[src/rtl/inst_mem_pkg.sv]
// Shared types and the power-on program image for the instruction memory.
package inst_mem_pkg;

  localparam int IMG_LEN = 12;

  typedef enum logic [1:0] {RUN, DRAIN, LOAD} state_e;

  function automatic logic [31:0] default_image(input int unsigned idx);
    logic [31:0] w;
    case (idx)
      0:       w = 32'h24010001;
      1:       w = 32'h00011100;
      2:       w = 32'h00411821;
      3:       w = 32'h00022082;
      4:       w = 32'h00642823;
      5:       w = 32'hAC250013;
      6:       w = 32'h00A23027;
      7:       w = 32'h00C33825;
      8:       w = 32'h00E64026;
      9:       w = 32'hAC08001C;
      10:      w = 32'h00C7482A;
      11:      w = 32'h08000000;
      default: w = 32'h0;
    endcase
    return w;
  endfunction

endpackage

[src/rtl/inst_mem_sync_if.sv]
// Fetch request / response handshake between the fetch stage (master) and memory (slave).
interface inst_mem_sync_if #(
  parameter int ADDR_W = 5,
  parameter int DATA_W = 32
);
  logic              fetch_req;
  logic [ADDR_W-1:0] fetch_addr;
  logic              fetch_ready;
  logic              rsp_valid;
  logic [DATA_W-1:0] rsp_inst;
  logic              rsp_err;
  logic              rsp_ready;

  modport master (
    output fetch_req, fetch_addr, rsp_ready,
    input  fetch_ready, rsp_valid, rsp_inst, rsp_err
  );

  modport slave (
    input  fetch_req, fetch_addr, rsp_ready,
    output fetch_ready, rsp_valid, rsp_inst, rsp_err
  );
endinterface

[src/rtl/inst_mem_rsp_reg.sv]
// One-entry response register: holds data under back-pressure, reloads back-to-back when consumed.
module inst_mem_rsp_reg #(
  parameter int DATA_W = 32
) (
  input  logic              clk,
  input  logic              rst,
  input  logic              load,
  input  logic [DATA_W-1:0] load_data,
  input  logic              load_err,
  input  logic              rsp_ready,
  output logic              rsp_valid,
  output logic [DATA_W-1:0] rsp_data,
  output logic              rsp_err,
  output logic              free
);
  logic              valid_q, valid_d;
  logic [DATA_W-1:0] data_q, data_d;
  logic              err_q, err_d;

  // load is only raised by the owner while free is high
  always_comb begin
    valid_d = valid_q;
    data_d  = data_q;
    err_d   = err_q;
    if (load) begin
      valid_d = 1'b1;
      data_d  = load_data;
      err_d   = load_err;
    end else if (rsp_ready) begin
      valid_d = 1'b0;
    end
  end

  always_ff @(posedge clk or posedge rst) begin
    if (rst) begin
      valid_q <= 1'b0;
      data_q  <= '0;
      err_q   <= 1'b0;
    end else begin
      valid_q <= valid_d;
      data_q  <= data_d;
      err_q   <= err_d;
    end
  end

  assign rsp_valid = valid_q;
  assign rsp_data  = data_q;
  assign rsp_err   = err_q;
  assign free      = !valid_q || rsp_ready;
endmodule

[src/rtl/inst_mem_sync.sv]
// Synchronous instruction memory with 1-cycle fetch latency and range flagging.
// INST_MEM_LOAD_EN builds the run-time loader port and the RUN/DRAIN/LOAD sequencer.
module inst_mem_sync
  import inst_mem_pkg::*;
#(
  parameter int ADDR_W = 5,
  parameter int DATA_W = 32,
  parameter int DEPTH  = 20
) (
  input  logic               clk,
  input  logic               rst,
  inst_mem_sync_if.slave     bus,
`ifdef INST_MEM_LOAD_EN
  input  logic               load_start,
  input  logic               load_done,
  input  logic               load_we,
  input  logic [ADDR_W-1:0]  load_addr,
  input  logic [DATA_W-1:0]  load_data,
  output logic               load_busy,
`endif
  output logic [15:0]        fetch_cnt
);
  localparam logic [ADDR_W:0] DEPTH_L = (ADDR_W+1)'(DEPTH);

  logic              rsp_free;
  logic              accept;
  logic              rd_err;
  logic [DATA_W-1:0] rd_word;
  logic [15:0]       fetch_cnt_q, fetch_cnt_d;

  assign rd_err = ({1'b0, bus.fetch_addr} >= DEPTH_L);

`ifdef INST_MEM_LOAD_EN
  state_e            state_q, state_d;
  logic              load_busy_q, load_busy_d;
  logic              load_wr;
  logic [DATA_W-1:0] mem_q [DEPTH];
  logic [DATA_W-1:0] mem_d [DEPTH];

  assign bus.fetch_ready = (state_q == RUN) && rsp_free;
  // a coincident load_start wins over the fetch
  assign accept  = bus.fetch_req && bus.fetch_ready && !load_start;
  assign load_wr = (state_q == LOAD) && load_we && ({1'b0, load_addr} < DEPTH_L);

  always_comb begin
    state_d = state_q;
    case (state_q)
      RUN:     if (load_start) state_d = (bus.rsp_valid && !bus.rsp_ready) ? DRAIN : LOAD;
      DRAIN:   if (bus.rsp_ready) state_d = LOAD;
      LOAD:    if (load_done) state_d = RUN;
      default: state_d = RUN;
    endcase
    load_busy_d = (state_d != RUN);
  end

  always_comb begin
    mem_d = mem_q;
    if (load_wr) mem_d[load_addr] = load_data;
  end

  always_ff @(posedge clk or posedge rst) begin
    if (rst) begin
      state_q     <= RUN;
      load_busy_q <= 1'b0;
      for (int i = 0; i < DEPTH; i++) mem_q[i] <= DATA_W'(default_image(unsigned'(i)));
    end else begin
      state_q     <= state_d;
      load_busy_q <= load_busy_d;
      mem_q       <= mem_d;
    end
  end

  assign load_busy = load_busy_q;
  assign rd_word   = rd_err ? '0 : mem_q[bus.fetch_addr];
`else
  assign bus.fetch_ready = rsp_free;
  assign accept          = bus.fetch_req && bus.fetch_ready;
  assign rd_word         = rd_err ? '0 : DATA_W'(default_image(32'(bus.fetch_addr)));
`endif

  inst_mem_rsp_reg #(.DATA_W(DATA_W)) u_rsp (
    .clk       (clk),
    .rst       (rst),
    .load      (accept),
    .load_data (rd_word),
    .load_err  (rd_err),
    .rsp_ready (bus.rsp_ready),
    .rsp_valid (bus.rsp_valid),
    .rsp_data  (bus.rsp_inst),
    .rsp_err   (bus.rsp_err),
    .free      (rsp_free)
  );

  always_comb begin
    fetch_cnt_d = fetch_cnt_q;
    if (accept) fetch_cnt_d = fetch_cnt_q + 16'd1;
  end

  always_ff @(posedge clk or posedge rst) begin
    if (rst) fetch_cnt_q <= '0;
    else     fetch_cnt_q <= fetch_cnt_d;
  end

  assign fetch_cnt = fetch_cnt_q;
endmodule
[src/flat_wrapper.sv]
// flat-port wrapper written by rule: the top's interface ports become plain ports
module inst_mem_sync_flat import inst_mem_pkg::*;
#(
  parameter int ADDR_W = 5,
  parameter int DATA_W = 32,
  parameter int DEPTH  = 20
)
  (clk, rst, fetch_cnt, bus_fetch_req, bus_fetch_addr, bus_rsp_ready, bus_fetch_ready, bus_rsp_valid, bus_rsp_inst, bus_rsp_err);
  inst_mem_sync_if #(.ADDR_W(ADDR_W), .DATA_W(DATA_W)) bus_i ();
  input  logic clk;
  input  logic rst;
  output logic [15:0] fetch_cnt;
  input wire logic [$bits(bus_i.fetch_req)-1:0] bus_fetch_req;
  input wire logic [$bits(bus_i.fetch_addr)-1:0] bus_fetch_addr;
  input wire logic [$bits(bus_i.rsp_ready)-1:0] bus_rsp_ready;
  output wire logic [$bits(bus_i.fetch_ready)-1:0] bus_fetch_ready;
  output wire logic [$bits(bus_i.rsp_valid)-1:0] bus_rsp_valid;
  output wire logic [$bits(bus_i.rsp_inst)-1:0] bus_rsp_inst;
  output wire logic [$bits(bus_i.rsp_err)-1:0] bus_rsp_err;
  assign bus_i.fetch_req = bus_fetch_req;
  assign bus_i.fetch_addr = bus_fetch_addr;
  assign bus_i.rsp_ready = bus_rsp_ready;
  assign bus_fetch_ready = bus_i.fetch_ready;
  assign bus_rsp_valid = bus_i.rsp_valid;
  assign bus_rsp_inst = bus_i.rsp_inst;
  assign bus_rsp_err = bus_i.rsp_err;
  inst_mem_sync #(.ADDR_W(ADDR_W), .DATA_W(DATA_W), .DEPTH(DEPTH)) u_core (.clk(clk), .rst(rst), .bus(bus_i), .fetch_cnt(fetch_cnt));
endmodule
[config.mk]
export PLATFORM = asap7
export DESIGN_NAME = inst_mem_sync_flat
export DESIGN_NICKNAME = d
export VERILOG_FILES = /design/src/rtl/inst_mem_pkg.sv /design/src/rtl/inst_mem_sync_if.sv /design/src/rtl/inst_mem_rsp_reg.sv /design/src/rtl/inst_mem_sync.sv /design/src/flat_wrapper.sv
export SDC_FILE = /design/constraint.sdc
export NUM_CORES = 1
export LEC_CHECK = 0
export BUFFER_PORTS_ARGS = -buffer_cell BUFx2_ASAP7_75t_R
export CAP_MARGIN = 20
export CORE_AREA = 3 3 12.8 13
export CORNER = TC
export CTS_CLUSTER_SIZE = 20
export DETAILED_ROUTE_END_ITERATION = 6
export DIE_AREA = 0 0 15.8 16
export GPL_TIMING_DRIVEN = 0
export PLACE_DENSITY = 0.65
export SYNTH_ARGS = -nofsm -noshare
export SYNTH_HDL_FRONTEND = slang
export SYNTH_HIERARCHICAL = 1
export SYNTH_MINIMUM_KEEP_SIZE = 0
export SYNTH_SLANG_ARGS = --single-unit
[constraint.sdc]
# times in ps, capacitances in fF
create_clock -name clk -period 355 [get_ports clk]
set_input_delay 35.5 -clock clk [delete_from_list [all_inputs] [get_ports clk]]
set_output_delay 35.5 -clock clk [all_outputs]
set_load 1 [all_outputs]
# Yosys cells after proc, flatten, opt, wreduce, memory -nomap -nowiden

Memories as Yosys holds them, arrays and structs flattened.
Cells that the tools add are included.

Bits in read-only memories: 368
Register bits after elaboration: 50
Memories: 1
Output and inout bits: 51
Input port bits: 9

$add $sub $neg: 1
Reduce and logical (&&, ||, !) cells: 4
Magnitude comparators: 1
Muxes and demuxes: 4

Memory list:

| name             | depth | bits a word | read ports | clocked after Yosys merged registers in | wr ports | line               | text |
|---|---|---|---|---|---|---|---|
| (name not given) | 16    | 23          | 1          | 0                                       | 0        | inst_mem_pkg.sv:10 | `case (idx)` |

Operators by type and width:

| kind                                                             | count |
|---|---|
| 32-bit 2-to-1 mux                                                | 2 |
| 16-bit by 1-bit adder with 16-bit output (second input constant) | 1 |
| 5-bit greater-or-equal comparator (second input constant)        | 1 |
| 1-bit 2-to-1 mux                                                 | 2 |
| 2-bit nonzero test                                               | 1 |
| 1-bit logical AND                                                | 1 |
| 1-bit logical NOT                                                | 1 |
| 1-bit logical OR                                                 | 1 |

# Logic depth before layout (Yosys ltp)

Gate-level depths: netlist of the first run.

Depth after elaboration: 4
Gate-level depth with buffers: 8
Depth with buffers taken out: 6

# By module

The synthesis of the first run kept the hierarchy.

Modules (own cells, without submodules):

| module           | cells each | instances | seq. area each (µm²) | area an instance (µm²) |
|---|---|---|---|---|
| inst_mem_rsp_reg | 147        | 1         | 12.889               | 22.162 |
| inst_mem_sync    | 143        | 1         | 6.065                | 17.671 |

# Least setup slack after synthesis of the first run

No wires, ideal clock.

Kind: reg2reg
Start point: reg u_core.u_rsp.valid_q, in the netlist u_core/u_rsp/rsp_valid
End point: reg u_core.fetch_cnt_q[15], in the netlist u_core/fetch_cnt[15]
Required time: 330.4 ps
Cell stages (with the launch flop): 7
Data arrival time: 247.2 ps
Clock period less this slack: 271.8 ps
Setup slack: 83.2 ps
Library setup time: 24.6 ps
Cells stage by stage: DFFASRHQNx1 -> OR2x2 -> BUFx2 -> NAND2x1 -> OR5x1 -> OR5x1 -> XNOR2x1

Longest elaborated chain between the ends: 3

Ends and longest elaborated chain:

| what                     | line                   | text |
|---|---|---|
| start: declaration       | inst_mem_rsp_reg.sv:16 | `logic valid_q, valid_d;` |
| start signal: assignment | inst_mem_rsp_reg.sv:40 | `valid_q <= valid_d;` |
| 1-bit logical NOT        | inst_mem_rsp_reg.sv:49 | `assign free = !valid_q \|\| rsp_ready;` |
| 1-bit logical OR         | inst_mem_rsp_reg.sv:49 |  |
| via bus_fetch_ready      | flat_wrapper.sv:16     | `output wire logic [$bits(bus_i.fetch_ready)-1:0] bus_fetch_ready;` |
| 1-bit logical AND        | inst_mem_sync.sv:77    | `assign accept = bus.fetch_req && bus.fetch_ready;` |
| end signal: assignment   | inst_mem_sync.sv:101   | `else fetch_cnt_q <= fetch_cnt_d;` |
| end: declaration         | inst_mem_sync.sv:29    | `logic [15:0] fetch_cnt_q, fetch_cnt_d;` |

The timed path passes the listed nets, and every way through them passes these cells.
A chain may end at the register's enable or synchronous reset.

# Worst setup path in the final report of the first run

Start point: reg u_core.u_rsp.valid_q, in the netlist u_core/u_rsp/rsp_valid
End point: reg u_core.fetch_cnt_q[15], in the netlist u_core/fetch_cnt[15]

Longest elaborated chain between the ends: 3

Ends and longest elaborated chain:

| what              | line |
|---|---|
| 1-bit logical NOT | inst_mem_rsp_reg.sv:49 |
| 1-bit logical OR  | inst_mem_rsp_reg.sv:49 |
| 1-bit logical AND | inst_mem_sync.sv:77 |

Every way passes these cells.

==> flow_summary.toml, run 1 <==
[worst_setup_path]
r2r_end = "u_core/fetch_cnt[15]"
worstSetupEndpointType = "flip-flop"
cp-start-kind = "flip-flop"
rr_startpoint = "u_core/u_rsp/rsp_valid"
arrival_ps = 334
path_class = "flip-flop to flip-flop"
r2r.worst_path.cells = 6
r2r_setup_slack_ps = 63
worstPathMaxFanout = 6
required_ps = 397

[cts]
cts.path.max_buffers = 2
clock_sinks = 50
clock_latency_ps = 60
cts_setup_buffers = 0
cts_buffers = 5
clk_pin_slew_ps = 51
h-tree-depth = 2
cts_tree = "done"
cts-root-buf = "BUFx2"

[synth]
ys_ff_latch = 50
synth-compound-area-share = 0.160
synthXorXnorAreaFrac = 0.0567
synth_seq_area_share = 0.476
syn_area_per_cell_sq_um = 0.137
synth_fa_ha_area_frac = 0
synthSimpleGateAreaFrac = 0.193
synth_comb_area_leader = "simple AND/OR/NAND/NOR gates"
yosys_warnings = 34
netlist_instances = 290
netlist_area_sq_um = 39.8
yosysUniqueCellTypes = 26

[worst_hold_path]
min_from = "bus_rsp_ready"
hp-class = "input pin to flip-flop"
holdPathStages = 4
holdPathEnd = "u_core/u_rsp/rsp_valid"

[grt]
overflow = 0
use_m4 = 0.0218
grt_busiest_layer = "M3"
grt_pass1_vias = 2407
grt_pass1_wl_um = 1270
grt_util_all_layers = 0.0388
grt.m2_usage = 0.0781
grt_max_degree = 35
grt_use_m3 = 0.0785

[sta]
skew_ps = 8.74
drv_slew = 0
min_period_ps = 292
hold_viol = 0
setup_viol = 0
rsz0062_at_grt = "no"
setup_ws_ps = 62.6
setup_tns_ps = 0
tightest_slew_ps = 132
max_freq_ghz = 3.42
hold_ws_ps = 6.28
period_share = 0.824
slew_headroom = 0.588

[final_layout]
drive_gt1_frac = 0.349
n_antenna_cell = 0
nNetsFinal = 421
regArea_sq_um = 19.0
nFillCells = 555
multi_input_comb_area_sq_um = 16.3
layoutNonFillerInstCount = 485
syn_to_final_growth_pct = 24.4

[routing]
drtIter0Drc = 32
vias = 2693
ant_nets = 0
drc = 0
wl_per_cell_um = 1.71
drt-total-wl_um = 830
drtPass1Iterations = 2
vias_per_cell = 5.55

[die]
pin_count = 60
rows = 36
die_h_um = 16
dieArea_sq_um = 253
core_area_sq_um = 95.0
chipWidth_um = 15.8
start_util = 0.419

[power]
power_leakage_uw = 0.0314
p_per_area_nw_per_um2 = 9560
irDropWorstVdd_uv = 3350
total_power_uw = 474

[placed_design]
post-place-ws_ps = 70.2
post-dp-hpwl_um = 676
dp.cells = 474
io_buffers = 56
gp_congestion = 0.522

[outcome]
status = "finished, final reports clean"

[run]
max-cap-violations = 0
[routing by layer]
layer	vias to the layer above	wire length, um
M1	1073	-
M2	1467	302
M3	115	405
M4	38	89
M5	0	32
M6	0	0
M7	-	0
[power breakdown]
| part | switching, uW | internal [uW] |
|---|---|---|
| combinational | 80.7 | 91.2 |
| sequential | 30.2 | 188 |
| clock | 56.7 | 27.4 |
[layout make-up]
| type | count | area share |
|---|---|---|
| Clock inverter | 2 | 0.00412 |
| Sequential cell | 50 | 0.382 |
| Tie cell | 59 | 0.0521 |
| Multi-Input combinational cell | 160 | 0.329 |
| Clock buffer | 6 | 0.0109 |
| Tap cell | 72 | 0.0424 |
| Buffer | 15 | 0.0341 |
| Inverter | 62 | 0.0556 |
| Timing Repair Buffer | 59 | 0.0897 |
[flip-flops by register name, indices dropped and copies added (netlist names)]
name	count
u_core/fetch_cnt	16
u_core/u_rsp/rsp_data	32
u_core/u_rsp/rsp_err	1
u_core/u_rsp/rsp_valid	1
[through the flow]
stage	utilization	cell area (sq um)
floorplan	-	42.3
global placement	0.510	48.5
detailed placement	0.510	48.5
CTS	0.518	49.2
global route	0.522	49.6
finish	0.522	49.6
[how the worst max path moves through the flow]
stage	slack (ps)	startpoint	to	depth (start not counted)
after global placement	73	u_core/u_rsp/rsp_valid	u_core/fetch_cnt[15]	6
after floorplan	83	u_core/u_rsp/rsp_valid	u_core/fetch_cnt[15]	6
after global routing	54	u_core/u_rsp/rsp_valid	u_core/fetch_cnt[15]	6
after detailed placement	70	u_core/u_rsp/rsp_valid	u_core/fetch_cnt[15]	6
final	63	u_core/u_rsp/rsp_valid	u_core/fetch_cnt[15]	6
after CTS	63	u_core/u_rsp/rsp_valid	u_core/fetch_cnt[15]	6
[cells in the final DEF, fill, tap and decap left out, drive strengths merged, types with 4 or more instances in the layout]
cell type	count
AOI21	10
NAND2	43
NOR2	8
BUF	80
OR2	4
AND2	5
OR3	15
TIELO	9
AO21	7
TIEHI	50
DFFASRHQN	50
INV	64
XNOR2	14
OA21	38
[logic make-up after synthesis]
logic type,after synthesis
AOI/OAI and AO/OA,60
xor gates and xnor gates,14
buffers and inverters,77
DFF,50
other,3
and+or+nand+nor,86
[worst max-delay path, stage by stage, from the launching register on]
cell and delay (ps):
DFFASRHQNx1 68, OR2x2 23, BUFx2 21, NAND2x1 21, OR5x1 67, OR5x1 58
XNOR2x1 14
[cell usage after synthesis]
library cell / n / share of area
INVx1: 61 / 0.067
DFFASRHQNx1: 50 / 0.48
NAND2x1: 43 / 0.094
OA21x2: 38 / 0.097
OR3x1: 15 / 0.033
XNOR2x2: 13 / 0.052
AOI21x1: 10 / 0.029
BUFx2: 8 / 0.015
NOR2x1: 8 / 0.018
AO21x1: 7 / 0.015
AND2x2: 5 / 0.011
BUFx6f: 5 / 0.018
OR2x2: 4 / 0.0088
AND3x1: 3 / 0.0066
OR4x1: 3 / 0.0077
OR5x1: 3 / 0.0088
AND4x1: 2 / 0.0051
AOI211x1: 2 / 0.0088
OAI21x1: 2 / 0.0059
TIEHIx1: 2 / 0.0022
BUFx12f: 1 / 0.0066
BUFx4f: 1 / 0.0029
INVx4: 1 / 0.0022
OA211x2: 1 / 0.0029
TIELOx1: 1 / 0.0011
XNOR2x1: 1 / 0.0044
[what timing repair did]
item | CTS | global route
hold buffers | 0 | 1
endpoints found under the hold margin | 0 | 4
setup endpoints to repair | 0 | 0
gates resized for setup | 0 | 0
Power figures use the tool's default switching activity.
==> run 2, diff against run 1 <==
ABC_AREA = 1   (was not set)
CORE_AREA = 3 3 13.1 13.3   (was 3 3 12.8 13)
DIE_AREA = 0 0 16.1 16.3   (was 0 0 15.8 16)
PLACE_DENSITY = 0.67   (was 0.65)
clock period = 236 ps   (was 355 ps; I/O delays follow)
==> flow_summary.toml, run 2 <==
[placed_design]
dp.cells = 485
gp_congestion = 0.541
post-dp-hpwl_um = 707
io_buffers = 57
place_area_sq_um = 51.5

[final_layout]
drive_gt1_frac = 0.304
layout_common_cells = "72 x BUFx2, 55 x INVx1, 52 x NAND2x1, 50 x DFFASRHQNx1, 50 x TIEHIx1"
nNetsFinal = 446
layoutNonFillerInstCount = 512
n_antenna_cell = 0
nFillCells = 595
multi_input_comb_area_sq_um = 18.6
regArea_sq_um = 19.0
largest_reg_flops = 32
syn_to_final_growth_pct = 27.1
final_cell_area_sq_um = 54.4
final_common_cell = "BUFx2"

[cts]
clock_sinks = 50
cts.path.max_buffers = 2
h-tree-depth = 2
cts_buffers = 5
clock_latency_ps = 58
clk_pin_slew_ps = 46
cts_tree = "done"
cts-root-buf = "BUFx2"

[routing]
dr_wl_m4_um = 105
vias = 2741
wl_per_cell_um = 1.70
drc = 0
drtIter0Drc = 38
vias_per_cell = 5.35
wl_m2_um = 311
m3_length_um = 425
drtPass1Iterations = 2
drt-total-wl_um = 870
ant_nets = 0

[sta]
setup_tns_ps = -5.16
max_freq_ghz = 4.20
skew_ps = 7.57
tightest_slew_ps = 138
rsz0062_at_grt = "yes"
slew_headroom = 0.569
setup_ws_ps = -2.28
period_share = 1.01
hold_viol = 0
setup_viol = 6
drv_slew = 0
min_period_ps = 238

[worst_setup_path]
arrival_ps = 280
worstPathMaxFanout = 5
crit_chain = "OR2x2, AND2x4, NAND3x2, NOR2x2, XOR2x2"
required_ps = 278
worstSetupEndpointType = "flip-flop"
cpPeakStageDelay_ps = 73
path_buf_inv = 0
cp-start-kind = "flip-flop"
path_delay_family = "simple AND/OR/NAND/NOR gates"
cp_slowest_cell = "DFFASRHQNx1"
path_class = "flip-flop to flip-flop"

[power]
irDropWorstVdd_uv = 3580
power_leakage_uw = 0.0393
p_per_area_nw_per_um2 = 12300

[synth]
yosys_warnings = 34
yosysTopAreaCellShare = 0.443
syn_area_per_cell_sq_um = 0.143
synth_common_cells = "55 x INVx1, 52 x NAND2x1, 50 x DFFASRHQNx1"
synth_most_common_cell = "INVx1"
synth_largest_area_cell = "DFFASRHQNx1"
ys_ff_latch = 50
netlist_area_sq_um = 42.7
synth_seq_area_share = 0.443
netlist_instances = 298
synth.area.top_cells = "DFFASRHQNx1 44%, NAND2x1 11%, OAI21x1 10%"
yosysUniqueCellTypes = 36
yosys_most_used_dff = "DFFASRHQNx1"
async_flop_share = 1.00

[die]
chipWidth_um = 16.1
die_h_um = 16.3
pin_count = 60
core_area_sq_um = 100
dieArea_sq_um = 262
rows = 37
start_util = 0.426

[grt]
grt_pass1_wl_um = 1340
use_m4 = 0.0287
grt_pass1_vias = 2621
overflow = 0
grt_busiest_layer = "M3"
grt_util_all_layers = 0.0396
grt_max_degree = 35
grt_use_m3 = 0.0787
grt.m2_usage = 0.0750

[run]
max-cap-violations = 0

[outcome]
status = "complete, but fails checks"
violations = "negative setup slack"

[worst_hold_path]
hp-class = "input pin to flip-flop"
## run 2: per-layer routing
layer / up-vias / part of all wire
M7: - / 0
M3: 117 / 0.49
M2: 1478 / 0.36
M4: 30 / 0.12
M1: 1116 / -
M5: 0 / 0.032
M6: 0 / 0
## run 2: through the flow
stage,worst slack (ps),hold slack [ps],utilization,total power [uW]
finish,-2.28,4.43,0.542,671
global route,-7.85,0.913,0.542,703
CTS,-1.50,0.425,0.527,671
detailed placement,-3.81,40.2,0.513,536
global placement,-1.69,39.3,0.513,534
floorplan,12.0,20.2,-,466
## run 2: cell families after synthesis
| kind of cell | after synthesis | synth area share |
|---|---|---|
| other | 3 | 0.00307 |
| and+or+nand+nor | 109 | 0.260 |
| xor gates and xnor gates | 9 | 0.0341 |
| DFF | 50 | 0.443 |
| buffers and inverters | 74 | 0.118 |
| AOI/OAI and AO/OA | 53 | 0.142 |
## run 2: area by class of cell
| type | count | area share |
|---|---|---|
| tie | 59 | 0.0475 |
| buffer | 11 | 0.0381 |
| multi-input combinational | 171 | 0.343 |
| sequential | 50 | 0.349 |
| inverter | 63 | 0.0545 |
| timing repair buffer | 76 | 0.114 |
| tap | 74 | 0.0397 |
| clock buffer | 8 | 0.0150 |
## run 2: final timing paths
path,to,from,cells past startpoint,slack [ps]
worst max-delay path,u_core/fetch_cnt[10],u_core/u_rsp/rsp_valid,5,-2
worst min-delay path,u_core/u_rsp/rsp_err,bus_fetch_addr[2],4,4
worst max register to register,u_core/fetch_cnt[10],u_core/u_rsp/rsp_valid,5,-2
worst min register to register,u_core/u_rsp/rsp_data[22],u_core/u_rsp/rsp_data[22],1,54
max in group asynchronous,u_core/u_rsp/rsp_data[0],rst,6,133
min in group asynchronous,u_core/u_rsp/rsp_data[8],rst,4,5
## run 2: timing repair
action | CTS | global route
hold endpoints to repair | 22 | 8
setup buffers | 1 | 3
gates cloned | 0 | 4
setup endpoints to repair | 34 | 33
hold buffers | 7 | 2
pin swaps | 2 | 2
resized for setup | 0 | 8
## run 2: report_power, final
group,total (uW),internal [uW],switching [uW],leakage (uW)
Combinational,261,117,145,0.0302
Clock,134,57.6,76.7,0.000955
Sequential,275,236,39.7,0.00806
Total,671,410,261,0.0393
## run 2: worst min-delay path: stages
cell and delay (ps):
BUFx6f 17, OA21x2 25, NAND2x1 10, OAI21x1 8
==> run 3, diff against run 2 <==
SKIP_LAST_GASP = 1   (was not set)
==> flow_summary.toml, run 3 (synthesized netlist as in run 2, its figures left out) <==
[final_layout]
final_common_cell = "BUFx2"
layout_common_cells = "72 x BUFx2, 55 x INVx1, 52 x NAND2x1, 50 x DFFASRHQNx1, 50 x TIEHIx1"
drive_gt1_frac = 0.307
largest_reg_flops = 32
nNetsFinal = 448
nFillCells = 589
multi_input_comb_area_sq_um = 18.6
layoutNonFillerInstCount = 514
n_antenna_cell = 0
regArea_sq_um = 19.0
syn_to_final_growth_pct = 27.9

[worst_setup_path]
cp-start-kind = "flip-flop"
cp_slowest_cell = "DFFASRHQNx1"
path_buf_inv = 0
cpPeakStageDelay_ps = 73
arrival_ps = 281
path_class = "flip-flop to flip-flop"
required_ps = 278
crit_chain = "OR2x2, AND2x4, NAND3x2, NOR3x1, XOR2x2"
worstSetupEndpointType = "flip-flop"
path_delay_family = "simple AND/OR/NAND/NOR gates"
worstPathMaxFanout = 5

[die]
pin_count = 60
chipWidth_um = 16.1
die_h_um = 16.3
start_util = 0.426
dieArea_sq_um = 262
core_area_sq_um = 100
rows = 37

[sta]
drv_slew = 0
period_share = 1.01
tightest_slew_ps = 138
setup_tns_ps = -8.34
setup_ws_ps = -3.52
setup_viol = 5
hold_ws_ps = 4.93
slew_headroom = 0.570
max_freq_ghz = 4.18
hold_viol = 0
min_period_ps = 240
rsz0062_at_grt = "yes"
skew_ps = 7.34

[routing]
drtIter0Drc = 34
wl_m2_um = 311
drtPass1Iterations = 2
m3_length_um = 428
drt-total-wl_um = 876
drc = 0
vias = 2738
vias_per_cell = 5.33
ant_nets = 0
dr_wl_m4_um = 108
wl_per_cell_um = 1.70

[grt]
overflow = 0
grt_max_degree = 35
grt_pass1_wl_um = 1340
grt_util_all_layers = 0.0396
grt_pass1_vias = 2616

[placed_design]
post-dp-hpwl_um = 707
io_buffers = 57
gp_congestion = 0.541
dp.cells = 485

[worst_hold_path]
hp-class = "input pin to flip-flop"

[power]
irDropWorstVdd_uv = 3580
p_per_area_nw_per_um2 = 12300
p_sw_frac = 0.388
power_leakage_uw = 0.0399
comb_power_share = 0.391
clkPwrFrac = 0.199
internal_power_uw = 411
pwr-share-seq = 0.410
power.switching_uw = 261

[cts]
cts.path.max_buffers = 2
cts_buffers = 5
clock_latency_ps = 58
h-tree-depth = 2
cts-root-buf = "BUFx2"
clock_sinks = 50
clk_pin_slew_ps = 45
cts_tree = "done"

[run]
max-cap-violations = 0

[outcome]
status = "complete, but fails checks"
violations = "negative setup slack"
run 3: cell types whose count changed in the layout (fill, tap and decap cells not counted):
cell,change
BUFx12f,+1
BUFx3,+2
BUFx4f,-1
run 3: repair_timing:
action	in CTS	in global routing
setup buffers	1	5
hold buffers	7	2
endpoints found under the hold margin	22	8
pin swaps	0	5
setup endpoints to repair	34	33
cloned	0	4
gates resized for setup	0	10
run 3: layer usage:
layer | part of all wire | vias to the layer above | global-route usage
M7 | 0 | - | 0
M6 | 0 | 0 | 0
M5 | 0.032 | 0 | 0.0115
M4 | 0.12 | 29 | 0.0287
M3 | 0.49 | 115 | 0.0787
M2 | 0.36 | 1474 | 0.0750
M1 | - | 1120 | -
run 3: tightest hold or removal path: stages:
cell,delay (ps)
BUFx6f,17
OA21x2,25
NAND2x1,10
OAI21x1,8
run 3: through the flow:
| step | setup WS [ps] | instance area, sq um | util | power (uW) |
|---|---|---|---|---|
| global placement | -1.69 | 51.5 | 0.513 | 534 |
| detailed placement | -3.81 | 51.5 | 0.513 | 536 |
| floorplan | 12.0 | 45.2 | - | 466 |
| CTS | -1.67 | 52.9 | 0.527 | 671 |
| global route | -8.84 | 54.7 | 0.545 | 704 |
| finish | -3.52 | 54.7 | 0.545 | 672 |
run 3: final timing paths:
kind | start | endpoint | slack (ps) | depth (start not counted)
max | u_core/u_rsp/rsp_valid | u_core/fetch_cnt[11] | -4 | 5
min | bus_fetch_addr[2] | u_core/u_rsp/rsp_err | 5 | 4
max reg2reg | u_core/u_rsp/rsp_valid | u_core/fetch_cnt[11] | -4 | 5
min reg2reg | u_core/u_rsp/rsp_data[22] | u_core/u_rsp/rsp_data[22] | 54 | 1
max in group asynchronous | rst | u_core/u_rsp/rsp_data[29] | 132 | 6
min in group asynchronous | rst | u_core/u_rsp/rsp_data[8] | 6 | 4
run 3: final cells by class:
cell class                      count  area share
Tie cell                           59      0.0472
Tap cell                           74      0.0395
Buffer                             11      0.0379
Multi-Input combinational cell    171       0.341
Clock buffer                        8      0.0149
Sequential cell                    50       0.347
Inverter                           63      0.0541
Timing Repair Buffer               78       0.119
run 3: power groups by stage:
stage	combinational [uW]	clock, uW	sequential [uW]
finish	263	134	275
global route	281	144	279
CTS	257	137	276
detailed placement	253	0	283
global placement	251	0	283
floorplan	187	0	278
